[config.mk]
export PLATFORM = asap7
export DESIGN_NAME = controller
export DESIGN_NICKNAME = d
export VERILOG_FILES = /design/src/rtl/controller.sv
export SDC_FILE = /design/constraint.sdc
export NUM_CORES = 1
export LEC_CHECK = 0
export BUFFER_PORTS_ARGS = -buffer_cell BUFx2_ASAP7_75t_R
export CAP_MARGIN = 40
export CORE_MARGIN = 1
export CORE_UTILIZATION = 45
export CORNER = WC
export CTS_CLUSTER_DIAMETER = 20
export CTS_CLUSTER_SIZE = 20
export DETAILED_ROUTE_END_ITERATION = 6
export PLACE_DENSITY_LB_ADDON = 0.2
export SETUP_SLACK_MARGIN = 2.0
export SLEW_MARGIN = 25
export SYNTH_ARGS = -nofsm -noshare
export SYNTH_HDL_FRONTEND = slang
export SYNTH_SLANG_ARGS = --single-unit
export TNS_END_PERCENT = 50
[constraint.sdc]
# times in ps, capacitances in fF
create_clock -name clk -period 720 [get_ports clk]
set_clock_uncertainty 5 [all_clocks]
set_input_delay 36 -clock clk [delete_from_list [all_inputs] [get_ports clk]]
set_output_delay 36 -clock clk [all_outputs]
set_load 1 [all_outputs]
[src/rtl/controller.sv]
// rtl/controller.sv - Multi-cycle instruction controller: fetch, decode and per-opcode datapath control
//
// Ports:
//   clk, rst               single rising-edge clock, synchronous active-high reset
//   start                  leaves INIT and begins fetching (ignored elsewhere)
//   I_addr, I_rd, I_data   instruction memory: address/read strobe out, word in (same cycle)
//   D_addr, D_rd, D_wr     data memory address and strobes
//   RF_W_data              constant for write-back (LOADC)
//   RF_W_addr, RF_W_wr     register-file write port
//   RF_Rp_addr, RF_Rp_rd   register-file read port P
//   RF_Rq_addr, RF_Rq_rd   register-file read port Q
//   RF_s1, RF_s0           write-back select: 00 ALU, 01 data memory, 10 constant
//   alu_s1, alu_s0         ALU op: 00 pass A, 01 A+B, 10 A-B
//   RF_Rp_zero             Rp read data equals zero
//   halted                 high while in HALT
module controller #(
    parameter int PC_W = 8
) (
    input  logic            clk,
    input  logic            rst,
    input  logic            start,
    output logic [PC_W-1:0] I_addr,
    output logic            I_rd,
    input  logic [15:0]     I_data,
    output logic [7:0]      D_addr,
    output logic            D_rd,
    output logic            D_wr,
    output logic [7:0]      RF_W_data,
    output logic [3:0]      RF_W_addr,
    output logic            RF_W_wr,
    output logic [3:0]      RF_Rp_addr,
    output logic            RF_Rp_rd,
    output logic [3:0]      RF_Rq_addr,
    output logic            RF_Rq_rd,
    output logic            RF_s1,
    output logic            RF_s0,
    output logic            alu_s1,
    output logic            alu_s0,
    input  logic            RF_Rp_zero,
    output logic            halted
);

    typedef enum logic [3:0] {
        S_INIT,
        S_FETCH,
        S_DECODE,
        S_LOAD,
        S_STORE,
        S_ADD,
        S_SUB,
        S_LOADC,
        S_JMPZ,
        S_JMPZ_TAKE,
        S_HALT
    } state_t;

    localparam logic [PC_W-1:0] PC_ONE = {{(PC_W-1){1'b0}}, 1'b1};

    state_t          state_q, state_d;
    logic [PC_W-1:0] pc_q, pc_d;
    logic [15:0]     ir_q, ir_d;

    logic [PC_W-1:0] i_addr_q, i_addr_d;
    logic            i_rd_q, i_rd_d;
    logic [7:0]      d_addr_q, d_addr_d;
    logic            d_rd_q, d_rd_d;
    logic            d_wr_q, d_wr_d;
    logic [7:0]      w_data_q, w_data_d;
    logic [3:0]      w_addr_q, w_addr_d;
    logic            w_wr_q, w_wr_d;
    logic [3:0]      rp_addr_q, rp_addr_d;
    logic            rp_rd_q, rp_rd_d;
    logic [3:0]      rq_addr_q, rq_addr_d;
    logic            rq_rd_q, rq_rd_d;
    logic [1:0]      rf_s_q, rf_s_d;
    logic [1:0]      alu_s_q, alu_s_d;
    logic            halted_q, halted_d;

    logic [3:0]      op_q;
    logic [PC_W-1:0] d_sext;

    assign op_q   = ir_q[15:12];
    // Jump offset is sign-extended to the PC width; wrap-around is intentional.
    assign d_sext = PC_W'($signed(ir_q[7:0]));

    // Next-state and next-PC/IR.
    always_comb begin
        state_d = state_q;
        pc_d    = pc_q;
        ir_d    = ir_q;
        case (state_q)
            S_INIT: begin
                if (start) state_d = S_FETCH;
            end
            S_FETCH: begin
                ir_d    = I_data;
                pc_d    = pc_q + PC_ONE;
                state_d = S_DECODE;
            end
            S_DECODE: begin
                case (op_q)
                    4'b0000: state_d = S_LOAD;
                    4'b0001: state_d = S_STORE;
                    4'b0010: state_d = S_ADD;
                    4'b0011: state_d = S_LOADC;
                    4'b0100: state_d = S_SUB;
                    4'b0101: state_d = S_JMPZ;
                    4'b1111: state_d = S_HALT;
                    default: state_d = S_FETCH;
                endcase
            end
            S_JMPZ: begin
                state_d = RF_Rp_zero ? S_JMPZ_TAKE : S_FETCH;
            end
            S_JMPZ_TAKE: begin
                // PC already points past the jump, so subtract one to make
                // the target relative to the jump's own address.
                pc_d    = pc_q + d_sext - PC_ONE;
                state_d = S_FETCH;
            end
            S_HALT: begin
                state_d = S_HALT;
            end
            default: begin
                state_d = S_FETCH;
            end
        endcase
    end

    // Outputs are registered: they are decoded from the state being entered
    // so that each state's strobes are valid for exactly that state's cycle.
    always_comb begin
        i_addr_d  = '0;
        i_rd_d    = 1'b0;
        d_addr_d  = '0;
        d_rd_d    = 1'b0;
        d_wr_d    = 1'b0;
        w_data_d  = '0;
        w_addr_d  = '0;
        w_wr_d    = 1'b0;
        rp_addr_d = '0;
        rp_rd_d   = 1'b0;
        rq_addr_d = '0;
        rq_rd_d   = 1'b0;
        rf_s_d    = 2'b00;
        alu_s_d   = 2'b00;
        halted_d  = 1'b0;
        case (state_d)
            S_FETCH: begin
                i_addr_d = pc_d;
                i_rd_d   = 1'b1;
            end
            S_LOAD: begin
                d_addr_d = ir_d[7:0];
                d_rd_d   = 1'b1;
                w_addr_d = ir_d[11:8];
                w_wr_d   = 1'b1;
                rf_s_d   = 2'b01;
            end
            S_STORE: begin
                d_addr_d  = ir_d[7:0];
                d_wr_d    = 1'b1;
                rp_addr_d = ir_d[11:8];
                rp_rd_d   = 1'b1;
            end
            S_ADD, S_SUB: begin
                rp_addr_d = ir_d[7:4];
                rp_rd_d   = 1'b1;
                rq_addr_d = ir_d[3:0];
                rq_rd_d   = 1'b1;
                w_addr_d  = ir_d[11:8];
                w_wr_d    = 1'b1;
                rf_s_d    = 2'b00;
                alu_s_d   = (state_d == S_ADD) ? 2'b01 : 2'b10;
            end
            S_LOADC: begin
                w_data_d = ir_d[7:0];
                w_addr_d = ir_d[11:8];
                w_wr_d   = 1'b1;
                rf_s_d   = 2'b10;
            end
            S_JMPZ: begin
                rp_addr_d = ir_d[11:8];
                rp_rd_d   = 1'b1;
            end
            S_HALT: begin
                halted_d = 1'b1;
            end
            default: begin
            end
        endcase
    end

    always_ff @(posedge clk) begin
        if (rst) begin
            state_q   <= S_INIT;
            pc_q      <= '0;
            ir_q      <= '0;
            i_addr_q  <= '0;
            i_rd_q    <= 1'b0;
            d_addr_q  <= '0;
            d_rd_q    <= 1'b0;
            d_wr_q    <= 1'b0;
            w_data_q  <= '0;
            w_addr_q  <= '0;
            w_wr_q    <= 1'b0;
            rp_addr_q <= '0;
            rp_rd_q   <= 1'b0;
            rq_addr_q <= '0;
            rq_rd_q   <= 1'b0;
            rf_s_q    <= 2'b00;
            alu_s_q   <= 2'b00;
            halted_q  <= 1'b0;
        end else begin
            state_q   <= state_d;
            pc_q      <= pc_d;
            ir_q      <= ir_d;
            i_addr_q  <= i_addr_d;
            i_rd_q    <= i_rd_d;
            d_addr_q  <= d_addr_d;
            d_rd_q    <= d_rd_d;
            d_wr_q    <= d_wr_d;
            w_data_q  <= w_data_d;
            w_addr_q  <= w_addr_d;
            w_wr_q    <= w_wr_d;
            rp_addr_q <= rp_addr_d;
            rp_rd_q   <= rp_rd_d;
            rq_addr_q <= rq_addr_d;
            rq_rd_q   <= rq_rd_d;
            rf_s_q    <= rf_s_d;
            alu_s_q   <= alu_s_d;
            halted_q  <= halted_d;
        end
    end

    assign I_addr     = i_addr_q;
    assign I_rd       = i_rd_q;
    assign D_addr     = d_addr_q;
    assign D_rd       = d_rd_q;
    assign D_wr       = d_wr_q;
    assign RF_W_data  = w_data_q;
    assign RF_W_addr  = w_addr_q;
    assign RF_W_wr    = w_wr_q;
    assign RF_Rp_addr = rp_addr_q;
    assign RF_Rp_rd   = rp_rd_q;
    assign RF_Rq_addr = rq_addr_q;
    assign RF_Rq_rd   = rq_rd_q;
    assign RF_s1      = rf_s_q[1];
    assign RF_s0      = rf_s_q[0];
    assign alu_s1     = alu_s_q[1];
    assign alu_s0     = alu_s_q[0];
    assign halted     = halted_q;

endmodule

==> results of run 1 <==
==> stage by stage <==
step	utilization, %	power, mW	cells
global route	53.95	0.3116	538
floorplan	-	0.2334	382
finish	53.95	0.2999	538
detailed placement	50.76	0.2422	498
global placement	50.76	0.2412	498
CTS	53.68	0.3011	534
==> layout make-up <==
| cell class | count | area, µm² |
|---|---|---|
| clock inverter | 3 | 0.2187 |
| multi-input combinational | 211 | 22.16 |
| fill | 554 | 49.24 |
| timing repair buffer | 93 | 6.780 |
| sequential | 75 | 21.87 |
| clock buffer | 12 | 1.371 |
| tap | 76 | 2.216 |
| inverter | 68 | 3.076 |
==> worst max-delay path by stage <==
stage | slack [ps] | startpoint | to
2_1_floorplan | 160 | ir_q[1] | I_addr[6]
3_3_place_gp | 146 | ir_q[1] | I_addr[6]
3_5_place_dp | 133 | pc_q[1] | I_addr[6]
4_1_cts | 123 | pc_q[1] | I_addr[6]
5_1_grt | 106 | ir_q[1] | I_addr[6]
6_report | 122 | pc_q[1] | I_addr[6]
==> synthesized netlist by cell type, drive strengths merged (4+ instances only) <==
cell type,instances,area share (%)
INV,68,6.2
XNOR2,9,2.9
NAND2,19,3.4
BUF,28,4.8
AO21,16,2.8
OR3,8,1.4
AND3,16,2.8
OA21,16,3.3
DFFHQN,75,44
OR4,5,1.0
OAI21,4,0.94
AOI211,4,1.4
AO32,5,1.2
NOR2,34,6.0
OA211,12,2.8
XOR2,9,2.9
OR2,5,0.88
AND2,30,5.5
AOI21,4,0.94
==> cell families after synthesis <==
kind of cell / Yosys count / synth area share, %
buffers and inverters: 96 / 11.05
adders and majority gates: 4 / 1.355
and+or+nand+nor: 121 / 22.03
DFF: 75 / 44.18
xor gates and xnor gates: 18 / 5.832
AOI/OAI and AO/OA: 68 / 15.55
==> flip-flops by register name (all words and copies together), names as in the netlist, 2 cells and up <==
register and flops:
RF_W_addr 4, pc_q 8, alu_s_q 2, RF_Rp_addr 4
rf_s_q 2, state_q 4, RF_Rq_addr 4, D_addr 8
I_addr 8, ir_q 16, RF_W_data 8
==> per-layer routing <==
layer	vias up	track usage [%]	share of wire [%]
M1	1349	-	-
M7	-	0	0
M4	56	2.880	6.9
M5	0	3.059	5.3
M3	139	13.10	48
M2	1632	14.70	40
M6	0	0	0
==> power groups by stage <==
stage               Sequential [mW]  Combinational (mW)  Clock (mW)
finish                        0.125               0.114      0.0605
detailed placement            0.130               0.113           0
global route                  0.126               0.121      0.0644
floorplan                     0.127               0.107           0
global placement              0.129               0.112           0
CTS                           0.125               0.114      0.0615
==> worst max-delay path, stage by stage, from the launching register on <==
cell and delay (ps):
DFFHQNx1 122, XOR2x2 55, AO21x1 39, FAx1 54
FAx1 71, OA211x2 70, OAI21x1 23, OAI21x1 20
XOR2x2 42, OA211x2 53, NOR2x1 19
==> results_dict.tcl, run 1 <==
set metrics [dict create \
    status "finished, final reports clean" \
    vias_per_cell 5.903 \
    start_util_pct 46.29 \
    hold_path.class "input pin to flop" \
    final_cell_mix "103 x BUFx2, 75 x DFFHQNx1, 66 x INVx1, 34 x NOR2x1, 28 x AND2x2" \
    chipWidth_um 12.49 \
    hpwl_um 635.9 \
    peakVddDrop_v 0.002562 \
    hold_violations 0 \
    r2r_start "pc_q[1]" \
    yosysSeqAreaShare_pct 44.18 \
    start_kind "flop" \
    grt_use_total_pct 6.860 \
    hold_depth 5 \
    rrSetupSlack_ps 122 \
    preCtsSetupSlack_ps 133.3 \
    routabilityCongestion 0.5370 \
    cts-resized-gates 0 \
    sw_frac_of_total_pct 33.44 \
    dieArea_um2 155.9 \
    final_area_um2 57.69 \
    first_pass_iters 3 \
    period_minus_slack_ps 598.0 \
    p_switching_mw 0.1003 \
    grt_max_degree 19 \
    vias 3176 \
    worstSetupPathType "flop to flop" \
    synthFlopType "DFFHQNx1" \
    routed_wl_um 831 \
    core_area_um2 106.9 \
    clk_latency_ps 98 \
    hold_buffers 21 \
    tritoncts "done" \
    relSlewSlack_pct 41.11 \
    clk_pin_slew_ps 54 \
    ys_types 36 \
    syn-instance-count 382 \
    final_nets 480 \
    syn-num-nets 404 \
    io_buffers 66 \
    timing.final.ws_setup_ps 122.0 \
    pwr-share-seq_pct 41.8 \
    drt-m2-wl_um 333 \
    clkPwrFrac_pct 20.2 \
    grt.overflow.total 0 \
    drv_slew 0 \
    grt_pass1_wl_mm 1.333 \
    endpoint_kind "flop" \
    cts_buffers 9 \
    crit_required_ps 788 \
    power.density_nw_per_um2 5198 \
    diodes 0 \
    rsz0062_at_grt "no" \
    rr_endpoint "I_addr[6]" \
    avgSynthCellArea_um2 0.1296 \
    cts_max_path_buffers 2 \
    finalSetupTns_ps 0 \
    whs_ps 11.92 \
    num_rows 38 \
    wl_m3_um 396 \
    drive_above_1_share_pct 42.21 \
    arrival_ps 666 \
    grt_pass1_vias 3053 \
    p_comb_share_pct 38.1 \
    drv_cap 0 \
    drtIter0Drc 75 \
    cts_root_buf "BUFx2" \
    finalCritPeriodShare_pct 83.05 \
    antenna_left 0 \
    post_cts.repair.setup_buffers 0 \
    yosysWarnings 1 \
    ys_ff_latch 75 \
    pin_count 67 \
    cts_htree_levels 3 \
    cp_max_fo 6 \
    setup_violations 0 \
    wl_per_cell_um 1.545 \
    p_int_mw 0.1989 \
    syn_area_um2 49.50 \
    p_leak_nw 743.8 \
    r2r_cells 10 \
    cts_sinks 75 \
    remaining_drc_errors 0 \
    hold-path-endpoint "RF_W_data[5]" \
    fmax_ghz 1.672 \
    synthArstFlopShare_pct 0 \
    routed-wl-m4_um 57 \
    placed_area_um2 54.28 \
    layout_commonest_cell "BUFx2" \
    syn_to_final_growth_pct 16.55 \
    die_h_um 12.49 \
    min_from "I_data[5]" \
    worstMarginPinSlew_ps 188.4 \
]
Note: power is estimated with default switching activity, not from simulation.
==> run 2, diff against run 1 <==
Clock period 720 ps to 505 ps, I/O delays scaled along.
==> run 2 against run 1 <==
The run now ends with setup timing unresolved. Power rose by 57%. Critical path depth is the same. Via count grew 6.1%. Sequential share of layout area is 1.9 points lower. Register-to-register slack got worse by 160 ps. Critical endpoint unchanged.
==> results_dict.tcl, run 2 (same netlist as run 1, synthesis figures left out) <==
set metrics [dict create \
    finish.utilization_pct 56.82 \
    first_pass_iters 4 \
    hpwl_um 659 \
    worstSetupPathType "flop to flop" \
    antenna_left 0 \
    tritoncts "done" \
    chipWidth_um 12.49 \
    final_cell_mix "129 x BUFx2, 75 x DFFHQNx1, 66 x INVx1, 34 x NOR2x1, 28 x AND2x2" \
    routed_wl_um 869 \
    setup_violations 4 \
    rrSetupSlack_ps -43 \
    cts_root_buf "BUFx2" \
    arrival_ps 617 \
    relSlewSlack_pct 38.20 \
    drtIter0Drc 70 \
    endpoint_kind "flop" \
    registers.top_by_ff_count "ir_q" \
    p_leak_nw 800.1 \
    clk_pin_slew_ps 59 \
    cts_buffers 9 \
    vias_per_cell 5.914 \
    syn_to_final_growth_pct 22.74 \
    start_util_pct 46.29 \
    min_from "I_data[15]" \
    fillCellCount 538 \
    placed_cells 517 \
    core_area_um2 106.9 \
    multiInputGateArea_um2 22.18 \
    critPathCapture "I_addr[6]" \
    die_h_um 12.49 \
    finalSetupTns_ps -126.8 \
    finalNonFillerCells 570 \
    power.density_nw_per_um2 7729 \
    grt_max_degree 19 \
    rsz0062_at_grt "yes" \
    hold_path.class "input pin to flop" \
    status "finished with violations" \
    r2r_cells 10 \
    r2r_start "ir_q[1]" \
    hold_violations 0 \
    rr_endpoint "I_addr[6]" \
    crit_chain "XOR2x2 > AO21x1 > FAx1 > FAx1 > OA211x2 > OAI21x1 > OAI21x1 > XOR2x2 > OA211x2 > NOR2x1" \
    worstMarginPinSlew_ps 197.8 \
    layout_commonest_cell "BUFx2" \
    largest_register_ffs 16 \
    diodes 0 \
    crit_required_ps 574 \
    start_kind "flop" \
    clk_latency_ps 98 \
    cts_max_path_buffers 2 \
    io_buffers 66 \
    timing.final.ws_setup_ps -42.56 \
    grt_pass1_vias 3306 \
    wl_per_cell_um 1.525 \
    critPathLaunch "ir_q[1]" \
    drive_above_1_share_pct 46.15 \
    pin_count 67 \
    grt_use_total_pct 7.258 \
    drv_slew 0 \
    failed_checks "setup timing" \
    crit_slowest_cell "DFFHQNx1" \
    preCtsSetupSlack_ps -43.24 \
    period_minus_slack_ps 547.6 \
    cp_max_fo 4 \
    grt.overflow.total 0 \
    dieArea_um2 155.9 \
    vias 3371 \
    cts_htree_levels 3 \
    seq_area_um2 21.87 \
    fmax_ghz 1.826 \
    finalCritPeriodShare_pct 108.4 \
    drv_cap 0 \
    remaining_drc_errors 0 \
    num_rows 38 \
    routabilityCongestion 0.5482 \
    max_stage_delay_ps 94 \
    final_nets 511 \
    cts_sinks 75 \
    grt_pass1_wl_mm 1.422 \
    peakVddDrop_v 0.003240 \
]
## run 2: worst min-delay path by stage
stage	endpoint	slack, ps	cells past startpoint
5_1_grt	ir_q[14]	1	4
3_5_place_dp	ir_q[13]	76	2
3_3_place_gp	ir_q[13]	76	2
6_report	ir_q[15]	14	4
4_1_cts	RF_Rq_addr[3]	0.3	4
2_1_floorplan	ir_q[4]	20	1
## run 2: final cells by class
class                           count  share of cell area [%]
Multi-Input combinational cell    211                   36.50
Timing Repair Buffer              124                   15.02
Tap cell                           76                   3.648
Inverter                           68                   5.064
Sequential cell                    75                   36.00
Clock buffer                       16                   3.768
## run 2: stage by stage
| step | instance area (µm²) | power, mW | hold slack (ps) |
|---|---|---|---|
| after floorplan | 49.50 | 0.3327 | 19.76 |
| after global placement | 55.71 | 0.3533 | 76.06 |
| after detailed placement | 55.71 | 0.3546 | 76.22 |
| after CTS | 60.36 | 0.4708 | 0.3269 |
| after global routing | 60.75 | 0.4862 | 1.422 |
| final | 60.75 | 0.4696 | 14.05 |
## run 2: timing repair
| action | CTS | global route |
|---|---|---|
| pin swaps | 2 | 1 |
| hold buffers | 30 | 5 |
| endpoints found under the setup margin | 4 | 9 |
| endpoints found under the hold margin | 45 | 10 |
| setup buffers | 2 | 0 |
| resized for setup | 2 | 2 |
## run 2: routing by layer
| metal | track usage (%) | wire length, µm | up-vias |
|---|---|---|---|
| M5 | 2.978 | 45 | 0 |
| M3 | 14.38 | 425 | 148 |
| M1 | - | - | 1413 |
| M6 | 0 | 0 | 0 |
| M2 | 15.33 | 334 | 1755 |
| M7 | 0 | 0 | - |
| M4 | 2.880 | 63 | 55 |
## run 2: where the power goes
part           leakage (nW)  internal (mW)  switching [mW]
clock network          42.9         0.0674          0.0471
logic                   564         0.0906          0.0911
registers               193          0.164         0.00919
total                   800          0.321           0.147
## run 2: critical path: cells and delay by family, from the launching register on
| family | cells | cell delay, ps |
|---|---|---|
| AO/OA/AOI/OAI | 5 | 199 |
| adder cells (fa/ha/maj) | 2 | 119 |
| AND/OR/NAND/NOR | 1 | 19 |
| flip-flops | 1 | 94 |
| XOR/XNOR | 2 | 89 |
==> run 3, diff against run 2 <==
Settings changed: REMOVE_ABC_BUFFERS set to 1.
==> run 3 against run 2 <==
The flow still finishes with violations (setup timing). Fmax increased by 0.60%. First-iteration DRC count is 4.3% higher. Final cell count unchanged. Critical endpoint unchanged. Largest cell class unchanged. Highest routed layer unchanged.
==> results_dict.tcl, run 3 (same netlist as run 1, synthesis figures left out) <==
set metrics [dict create \
    num_rows 38 \
    drv_cap 0 \
    io_buffers 66 \
    routed-wl-m4_um 82 \
    grt.overflow.total 0 \
    largest_register_ffs 16 \
    tritoncts "done" \
    clk_latency_ps 97 \
    routabilityCongestion 0.5548 \
    setup_violations 4 \
    registers.top_by_ff_count "ir_q" \
    finalNonFillerCells 570 \
    endpoint_kind "flop" \
    period_minus_slack_ps 544.3 \
    clk_pin_slew_ps 56 \
    remaining_drc_errors 0 \
    cp_max_fo 5 \
    hold_violations 0 \
    power.density_nw_per_um2 7276 \
    dieArea_um2 155.9 \
    diodes 0 \
    syn_to_final_growth_pct 21.36 \
    cts_root_buf "BUFx2" \
    final_cell_mix "130 x BUFx2, 75 x DFFHQNx1, 66 x INVx1, 34 x NOR2x1, 28 x AND2x2" \
    failed_checks "setup timing" \
    fillCellCount 570 \
    rsz0062_at_grt "yes" \
    worstMarginPinSlew_ps 186.1 \
    hold_path.class "input pin to flop" \
    placed_cells 517 \
    grt_pass1_vias 3209 \
    drtIter0Drc 73 \
    status "finished with violations" \
    worstSetupPathType "flop to flop" \
    wl_per_cell_um 1.484 \
    finalSetupTns_ps -122.2 \
    vias_per_cell 5.946 \
    pin_count 67 \
    first_pass_iters 4 \
    grt_use_total_pct 6.928 \
    cts_max_path_buffers 2 \
    cts_htree_levels 3 \
    wl_m3_um 390 \
    grt_pass1_wl_mm 1.362 \
    p_leak_nw 783.2 \
    crit_required_ps 574 \
    power.total_mw 0.4371 \
    drt-m2-wl_um 328 \
    peakVddDrop_v 0.005375 \
    chipWidth_um 12.49 \
    final_nets 512 \
    relSlewSlack_pct 41.85 \
    die_h_um 12.49 \
    drv_slew 0 \
    timing.final.ws_setup_ps -39.32 \
    routed_wl_um 846 \
    start_util_pct 46.29 \
    start_kind "flop" \
    vias 3389 \
    core_area_um2 106.9 \
    antenna_left 0 \
    drive_above_1_share_pct 45.95 \
    finalCritPeriodShare_pct 107.8 \
    fmax_ghz 1.837 \
    layout_commonest_cell "BUFx2" \
    cts_sinks 75 \
    arrival_ps 613 \
    cts_buffers 9 \
    hpwl_um 648.5 \
    grt_max_degree 25 \
]
==> run 3: cell types whose count changed in the layout (fill, tap and decap cells not counted) <==
cell / previous run / this run
OR3x1: 7 / 8
BUFx3: 6 / 3
OR3x2: 1 / 0
INVx3: 0 / 3
BUFx2: 129 / 130
BUFx5: 0 / 1
BUFx4f: 0 / 2
BUFx24: 2 / 1
BUFx10: 3 / 0
==> run 3: worst paths after layout <==
| check | endpoint | slack, ps | start | depth (start not counted) |
|---|---|---|---|---|
| max reg2reg | I_addr[6] | -39 | pc_q[1] | 10 |
| min reg2reg | RF_W_data[7] | 107 | ir_q[7] | 2 |
| max | I_addr[6] | -39 | pc_q[1] | 10 |
| min | RF_Rq_addr[0] | 7 | I_data[0] | 4 |
==> run 3: worst max-delay path, stage by stage (launching register included) <==
cell and delay [ps]:
DFFHQNx1 93, BUFx2 48, AND2x2 39, FAx1 50
FAx1 66, OA211x2 64, OAI21x1 22, OAI21x1 20
XOR2x2 41, OA211x2 53, NOR2x1 19
==> run 3: cell type report <==
class | count | area (µm²) | area share, %
Sequential cell | 75 | 21.87 | 36.41
Inverter | 68 | 3.076 | 5.121
Multi-Input combinational cell | 211 | 22.16 | 36.89
Clock inverter | 3 | 0.2187 | 0.3641
Timing Repair Buffer | 125 | 9.200 | 15.32
Clock buffer | 12 | 1.327 | 2.209
Tap cell | 76 | 2.216 | 3.689
==> run 3: metrics by stage <==
step	instance area, µm²	worst slack (ps)	hold WS (ps)	utilization, %
finish	60.07	-39.32	7.325	56.18
global route	60.07	-51.92	1.355	56.18
CTS	59.46	-40.63	0.07559	55.60
detailed placement	55.71	-43.17	76.30	52.10
global placement	55.71	-39.91	76.00	52.10
floorplan	47.11	-55.57	15.23	-
==> run 3: power breakdown <==
part / internal (mW) / switching [mW]
clock network: 0.0372 / 0.0465
logic: 0.0900 / 0.0897
registers: 0.163 / 0.00940
total: 0.291 / 0.146
==> run 3: what timing repair did <==
| action | CTS | global route |
|---|---|---|
| endpoints found under the setup margin | 3 | 14 |
| hold endpoints to repair | 40 | 10 |
| pin swaps | 4 | 1 |
| resized for setup | 1 | 1 |
| setup buffers | 2 | 2 |
| hold buffers | 28 | 6 |
==> run 3: routing by layer <==
layer,GRT usage (%),vias to the layer above,part of all wire (%)
M1,-,1413,-
M2,14.87,1763,39
M3,13.08,166,46
M4,3.246,47,9.7
M5,2.924,0,5.2
M6,0,0,0
M7,0,-,0
